## config.mk

```make
export PLATFORM = ihp-sg13g2
export DESIGN_NAME = image_ram_writer
export DESIGN_NICKNAME = d
export VERILOG_FILES = /design/src/rtl/image_ram_writer.sv
export SDC_FILE = /design/constraint.sdc
export NUM_CORES = 1
export LEC_CHECK = 0
export ABC_CLOCK_PERIOD_IN_PS = 2950
export BUFFER_PORTS_ARGS = -buffer_cell sg13g2_buf_2
export CAP_MARGIN = 20
export CORE_MARGIN = 35
export CORE_UTILIZATION = 55
export DETAILED_ROUTE_END_ITERATION = 8
export PLACE_DENSITY = 0.95
export SYNTH_ARGS = -nofsm -noshare
export SYNTH_HDL_FRONTEND = slang
export SYNTH_SLANG_ARGS = --single-unit
```

## constraint.sdc

```tcl
create_clock -name clk -period 2.95 [get_ports clk]
set_clock_uncertainty 0.1 [all_clocks]
set_input_delay 0.1475 -clock clk [delete_from_list [all_inputs] [get_ports clk]]
set_output_delay 0.1475 -clock clk [all_outputs]
set_load 0.005 [all_outputs]
```

## src/rtl/image_ram_writer.sv

```systemverilog
// Streams one frame of DEPTH pixel words from a valid/ready source into RAM write strobes.
// Optional running checksum of the accepted words: define IMAGE_RAM_WRITER_CHECKSUM_EN.
module image_ram_writer #(
  parameter int DEPTH  = 45501,
  parameter int ADDR_W = 18,
  parameter int DATA_W = 32
) (
  input  logic              clk,
  input  logic              rst,
  input  logic              start,
  input  logic              abort,
  input  logic              in_valid,
  input  logic [DATA_W-1:0] in_data,
  output logic              in_ready,
  output logic              wr_en,
  output logic [ADDR_W-1:0] wr_addr,
  output logic [DATA_W-1:0] wr_data,
  output logic              busy,
  output logic              done,
  output logic              aborted,
  output logic [DATA_W-1:0] checksum
);

  typedef enum logic [1:0] {
    IDLE = 2'd0,
    LOAD = 2'd1,
    DONE = 2'd2
  } state_t;

  localparam logic [ADDR_W-1:0] LAST_ADDR = ADDR_W'(DEPTH - 1);

  state_t            state_reg;
  state_t            state_next;
  logic [ADDR_W-1:0] count_reg;
  logic              accept;
  logic              last_beat;
  logic              frame_start;

  // Abort beats acceptance so an aborted beat never reaches the RAM.
  assign accept      = in_valid && in_ready && !abort;
  assign last_beat   = (count_reg == LAST_ADDR);
  assign frame_start = (state_reg == IDLE) && start;

  always_ff @(posedge clk) begin
    if (rst) begin
      state_reg <= IDLE;
    end else begin
      state_reg <= state_next;
    end
  end

  always_comb begin
    state_next = state_reg;
    case (state_reg)
      IDLE: begin
        if (start) begin
          state_next = LOAD;
        end
      end
      LOAD: begin
        if (abort) begin
          state_next = IDLE;
        end else if (accept && last_beat) begin
          state_next = DONE;
        end
      end
      DONE:    state_next = IDLE;
      default: state_next = IDLE;
    endcase
  end

  always_comb begin
    in_ready = (state_reg == LOAD);
    busy     = (state_reg == LOAD) || (state_reg == DONE);
    done     = (state_reg == DONE);
  end

  // Write port lags acceptance by one cycle, so done lines up with the final strobe.
  always_ff @(posedge clk) begin
    if (rst) begin
      count_reg <= '0;
      wr_en     <= 1'b0;
      wr_addr   <= '0;
      wr_data   <= '0;
      aborted   <= 1'b0;
    end else begin
      wr_en <= accept;
      if (accept) begin
        wr_addr <= count_reg;
        wr_data <= in_data;
      end
      if (frame_start) begin
        count_reg <= '0;
      end else if (accept && !last_beat) begin
        count_reg <= count_reg + ADDR_W'(1);
      end
      if (frame_start) begin
        aborted <= 1'b0;
      end else if ((state_reg == LOAD) && abort) begin
        aborted <= 1'b1;
      end
    end
  end

`ifdef IMAGE_RAM_WRITER_CHECKSUM_EN
  logic [DATA_W-1:0] sum_reg;

  always_ff @(posedge clk) begin
    if (rst) begin
      sum_reg <= '0;
    end else if (frame_start) begin
      sum_reg <= '0;
    end else if (accept) begin
      sum_reg <= sum_reg + in_data;
    end
  end

  assign checksum = sum_reg;
`else
  assign checksum = '0;
`endif

endmodule

```

==> results.toml, run 1 <==
[status]
status = "complete, but fails checks"
violations = "fanout limit"

[timing]
setup_viol = 0
setup_tns_ns = 0
tightest_slew_ns = 0.447
relSlewSlack_pct = 82.2
drv_slew = 0
period_share_pct = 63.3
fin_crit_ns = 1.87
drv_fanout = 1
rsz0062_at_grt = "no"
maxClockFrequency_ghz = 0.536
finalHoldViolCount = 0

[global_route]
antenna_found_initial = 0
overflow = 0
grt_max_degree = 17
grt_pass1_vias = 3638
grtUsageTotal_pct = 8.74
grt_first_pass_wirelength_um = 29600

[final_layout]
layout_commonest_cell = "nand2_1"
final_cell_mix = "nand2_1, buf_2, dfrbpq_1, tiehi, a21oi_1"
drive_gt1_share_pct = 17.8
stdcell_count = 613
area.growth.synth_to_final_pct = 37.8
finish.net_count = 644
n_antenna_cell = 0
largest_reg_flops = 32

[pwr]
ir_drop_v = 0.00289
power.density_mw_per_mm2 = 253
cellLeakagePower_uw = 0.218

[critical_path]
critPathCaptureType = "register"
cp.arrival_ns = 1.96
crit_type = "primary input to register"
crit_family = "buffers and inverters"
cp_num_buf_inv = 5
path_common_cell = "buf_1"
slowest_delay_ns = 0.38
crit_slowest_cell = "dlygate4sd3_1"
cp_max_fo = 8
crit_required_ns = 3.05
path_cells = "dlygate4sd3_1 -> buf_2 -> nand2b_1 -> nor2_1 -> buf_1 -> buf_1 -> buf_1 -> nand2_1 -> a21oi_1"
critPathLaunchType = "primary input"

[clock_tree]
cts_tree = "done"
cts_root_buf = "buf_4"
cts_buffer_depth = 2
clk_latency_ns = 0.33
cts.sinks = 72
clk_pin_slew_ns = 0.04
numCtsBuffers = 17
ctsHtreeMaxLevel = 4

[hold_path]
hold_path.class = "primary input to register"

[synthesis]
syn_avg_cell_area_um2 = 16.0
synth-simple-area-share_pct = 22.5
yosys.area.top_type = "dfrbpq_1"
synth_compound_area_share_pct = 11.7
synth_xor_area_share_pct = 0.935
synth_comb_area_leader = "simple AND/OR/NAND/NOR gates"
postSynthCellCount = 388
synth_seq_cells = 72
yosysSeqAreaShare_pct = 56.8
yosysUniqueCellTypes = 30
synthFlopType = "dfrbpq_1"
synth.mux.area_fraction_pct = 0.292
yosys_warnings = 1
yosys-top-cells-area = "dfrbpq_1, nand2_1, a21oi_1, buf_1, nand4_1"
synth_area_mm2 = 0.00621
synth_top_cell_area_share_pct = 56.8

[floorplan]
pin_count = 124
die_w_um = 176
die-area_mm2 = 0.0311
die_y_um = 176
tap_cells = 0
start_util_pct = 57.4
core-area_mm2 = 0.0108
num_rows = 27

[place]
hpwl_um = 12800
dp_cells = 553
routabilityCongestion = 0.565
port_buffers = 91

[detailed_routing]
first_iter_violations = 375
drc = 0
ant_nets = 0
dr.pass1.iters = 4
viasPerCell = 6.29
wire_per_inst_um = 33.8
vias = 3858
wl_um = 20700

[run]
cap_violations = 0
[timing repair]
| action | in CTS | in global routing |
|---|---|---|
| hold buffers | 35 | 0 |
| setup buffers | 0 | 0 |
| hold endpoints to repair | 34 | 0 |
| gates resized for setup | 0 | 0 |
[report_power, final]
| part | internal [uW] | switching, uW |
|---|---|---|
| clock | 417 | 293 |
| sequential | 1330 | 4.98 |
| combinational | 52.1 | 69.6 |
[tightest hold or removal path: cells and delay by family]
kind,cells,cell delay [ns]
and+or+nand+nor,1,0.09
AOI/OAI and AO/OA,1,0.10
buffers and inverters,1,0.07
[path summary, 6_finish.rpt]
kind	from	cells past startpoint	slack [ns]	end
min reg2reg	wr_data[5]	2	0.20	wr_data[5]
max reg2reg	state_reg[1]	7	1.13	wr_data[13]
min	in_valid	3	0.02	state_reg[0]
max	abort	9	1.08	wr_data[9]
[kinds of logic after synthesis]
family                 count (synthesis)
AND/OR/NAND/NOR                      167
AO/OA/AOI/OAI                         79
flip-flops                            72
buffers and inverters                 63
XOR/XNOR                               4
other                                  2
multiplexers                           1
[stage by stage]
step	utilization (%)	hold slack [ns]	instance area [um^2]	power (uW)	setup slack, ns
final	79.1	0.0164	8560	2170	1.08
after global routing	79.1	0.0104	8560	2210	1.03
after CTS	79.1	0.0120	8560	2140	1.19
after detailed placement	69.8	0.185	7560	1430	1.35
after global placement	69.8	0.178	7560	1420	1.47
after floorplan	-	0.153	6950	1400	1.80
[layer usage]
layer   GRT usage, %  up-vias  wire (um)
Metal5             0        -          9
Metal4          1.31        4       2350
Metal3          12.4      302       8430
Metal2          22.4     1885       9920
Metal1             -     1667          -
[Yosys cell counts (2+ instances only)]
| library cell | count |
|---|---|
| a21o_1 | 2 |
| a21oi_1 | 64 |
| and2_1 | 5 |
| and3_1 | 3 |
| and4_1 | 2 |
| buf_1 | 48 |
| buf_2 | 7 |
| dfrbpq_1 | 72 |
| inv_1 | 7 |
| nand2_1 | 108 |
| nand2b_1 | 3 |
| nand3_1 | 4 |
| nand3b_1 | 5 |
| nand4_1 | 10 |
| nor2_1 | 9 |
| nor2b_1 | 3 |
| nor3_1 | 3 |
| nor4_1 | 4 |
| o21ai_1 | 12 |
| or2_1 | 2 |
| or3_1 | 4 |
| xnor2_1 | 3 |
[cell type report]
class                           instances  area [um^2]
Timing Repair Buffer                  154         1600
Inverter                                7         38.1
Clock buffer                           17          392
Multi-Input combinational cell        251         2210
Tie cell                              104          755
Fill cell                             340         2260
Clock inverter                          8         43.5
Sequential cell                        72         3530
No activity file was read; power rests on OpenSTA's default activity.
==> run 2, diff against run 1 <==
Settings changed: ABC_CLOCK_PERIOD_IN_PS 2950 to 1700, CORE_UTILIZATION 55 to 46, PLACE_DENSITY 0.95 to 0.88.
Clock period 2.95 ns to 1.7 ns, I/O delays scaled along.
==> run 2 against run 1 <==
  * The run still ends with fanout limit unresolved
  * Register-to-register slack got worse by 1.0 ns
  * Core utilization fell by 13 points
  * Sequential share of layout area shrank 0.38 points
  * Hold slack better by 0.18 ns
  * Largest cell class unchanged
  * Largest power group unchanged
==> results.toml, run 2 (same netlist as run 1, synthesis figures left out) <==
[detailed_routing]
wire_per_inst_um = 27.2
dr.pass1.iters = 4
wl_um = 16800
first_iter_violations = 246
drc = 0
viasPerCell = 5.34
ant_nets = 0
vias = 3304

[floorplan]
die_w_um = 186
core-area_mm2 = 0.0132
start_util_pct = 47.2
die_y_um = 186
num_rows = 30
die-area_mm2 = 0.0347
pin_count = 124
tap_cells = 0

[global_route]
antenna_found_initial = 0
overflow = 0
grt_pass1_vias = 3204
grt_first_pass_wirelength_um = 24200
grtUsageTotal_pct = 6.45
grt_max_degree = 17

[critical_path]
slowest_delay_ns = 0.39
path_cells = "nand4_1 -> nor4_1 -> and4_1 -> a221oi_1 -> dlygate4sd3_1"
cp.arrival_ns = 1.72
cp_num_buf_inv = 1
critPathCaptureType = "register"
crit_slowest_cell = "dlygate4sd3_1"
crit_family = "simple AND/OR/NAND/NOR gates"
crit_required_ns = 1.81
cp_max_fo = 6
crit_type = "register to register"
critPathLaunchType = "register"

[place]
routabilityCongestion = 0.578
post_dp_cell_area_mm2 = 0.00759
dp_cells = 556
hpwl_um = 12300
port_buffers = 91

[clock_tree]
cts-resized-gates = 0
cts.sinks = 72
numCtsBuffers = 17
ctsHtreeMaxLevel = 4
cts_root_buf = "buf_4"
clk_latency_ns = 0.33
cts_tree = "done"
cts_buffer_depth = 2
clk_pin_slew_ns = 0.03
postCtsSetupBuffers = 0

[final_layout]
layout_commonest_cell = "nand2_1"
drive_gt1_share_pct = 17.9
n_antenna_cell = 0
multi_input_area_mm2 = 0.00221
seq_area_mm2 = 0.00353
final_cell_mix = "nand2_1, buf_2, dfrbpq_1, tiehi, a21oi_1"
num-fill-cells = 649
finish.net_count = 650
final_area_mm2 = 0.00864
area.growth.synth_to_final_pct = 39.1
largest_reg_flops = 32
stdcell_count = 619

[pwr]
clkPwrFrac_pct = 31.8
p_total_uw = 3710
p_int_uw = 3130
cellLeakagePower_uw = 0.334
power.density_mw_per_mm2 = 429
swShare_pct = 15.4
seq_power_share_pct = 62.7
ir_drop_v = 0.00373
p_switching_uw = 572
power_frac_comb_pct = 5.5

[timing]
drv_fanout = 1
maxClockFrequency_ghz = 0.623
setup_tns_ns = 0
relSlewSlack_pct = 83.2
finalHoldViolCount = 0
setup_viol = 0
period_share_pct = 94.4
fin_crit_ns = 1.60
drv_slew = 0
rsz0062_at_grt = "no"
tightest_slew_ns = 0.420

[hold_path]
hold_path.class = "register to register"

[status]
violations = "fanout limit"
status = "complete, but fails checks"

[run]
cap_violations = 0
[run 2: final timing paths]
| path | from | endpoint | slack, ns | depth (start not counted) |
|---|---|---|---|---|
| max | count_reg[2] | state_reg[0] | 0.1 | 5 |
| min | wr_addr[0] | wr_addr[0] | 0.20 | 2 |
| max reg2reg | count_reg[2] | state_reg[0] | 0.1 | 5 |
| min reg2reg | wr_addr[0] | wr_addr[0] | 0.20 | 2 |
[run 2: worst register-to-register path, stage delays in order (launching register included)]
cell and delay [ns]:
dfrbpq_1 0.24, nand4_1 0.28, nor4_1 0.19, and4_1 0.22, a221oi_1 0.07, dlygate4sd3_1 0.39
[run 2: power groups by stage]
| stage | combinational, uW | sequential (uW) | clock [uW] |
|---|---|---|---|
| 2_1_floorplan | 82.7 | 2340 | 0 |
| 3_3_place_gp | 131 | 2340 | 0 |
| 3_5_place_dp | 134 | 2340 | 0 |
| 4_1_cts | 189 | 2320 | 1210 |
| 5_1_grt | 227 | 2320 | 1270 |
| 6_report | 205 | 2320 | 1180 |
[run 2: repair_timing]
| action | CTS | global route |
|---|---|---|
| hold buffers | 38 | 0 |
| endpoints found under the setup margin | 0 | 0 |
| hold endpoints to repair | 45 | 0 |
[run 2: cell type report]
type                            count  area share [%]
Sequential cell                    72            40.8
Inverter                            7           0.441
Multi-Input combinational cell    251            25.5
Tie cell                          104            8.73
Timing Repair Buffer              160            19.4
Clock buffer                       17            4.53
Clock inverter                      8           0.504
[run 2: stage by stage]
stage	hold slack [ns]	worst slack (ns)	util [%]
finish	0.196	0.0960	65.6
global route	0.186	0.0233	65.6
CTS	0.181	0.108	65.6
detailed placement	0.161	0.222	57.6
global placement	0.156	0.309	57.6
floorplan	0.0908	0.545	-
[run 2: layer usage]
layer	GRT usage [%]	vias up	wire (um)
Metal2	18.0	1510	9640
Metal5	0	-	0
Metal1	-	1673	-
Metal4	0	0	630
Metal3	8.80	121	6540
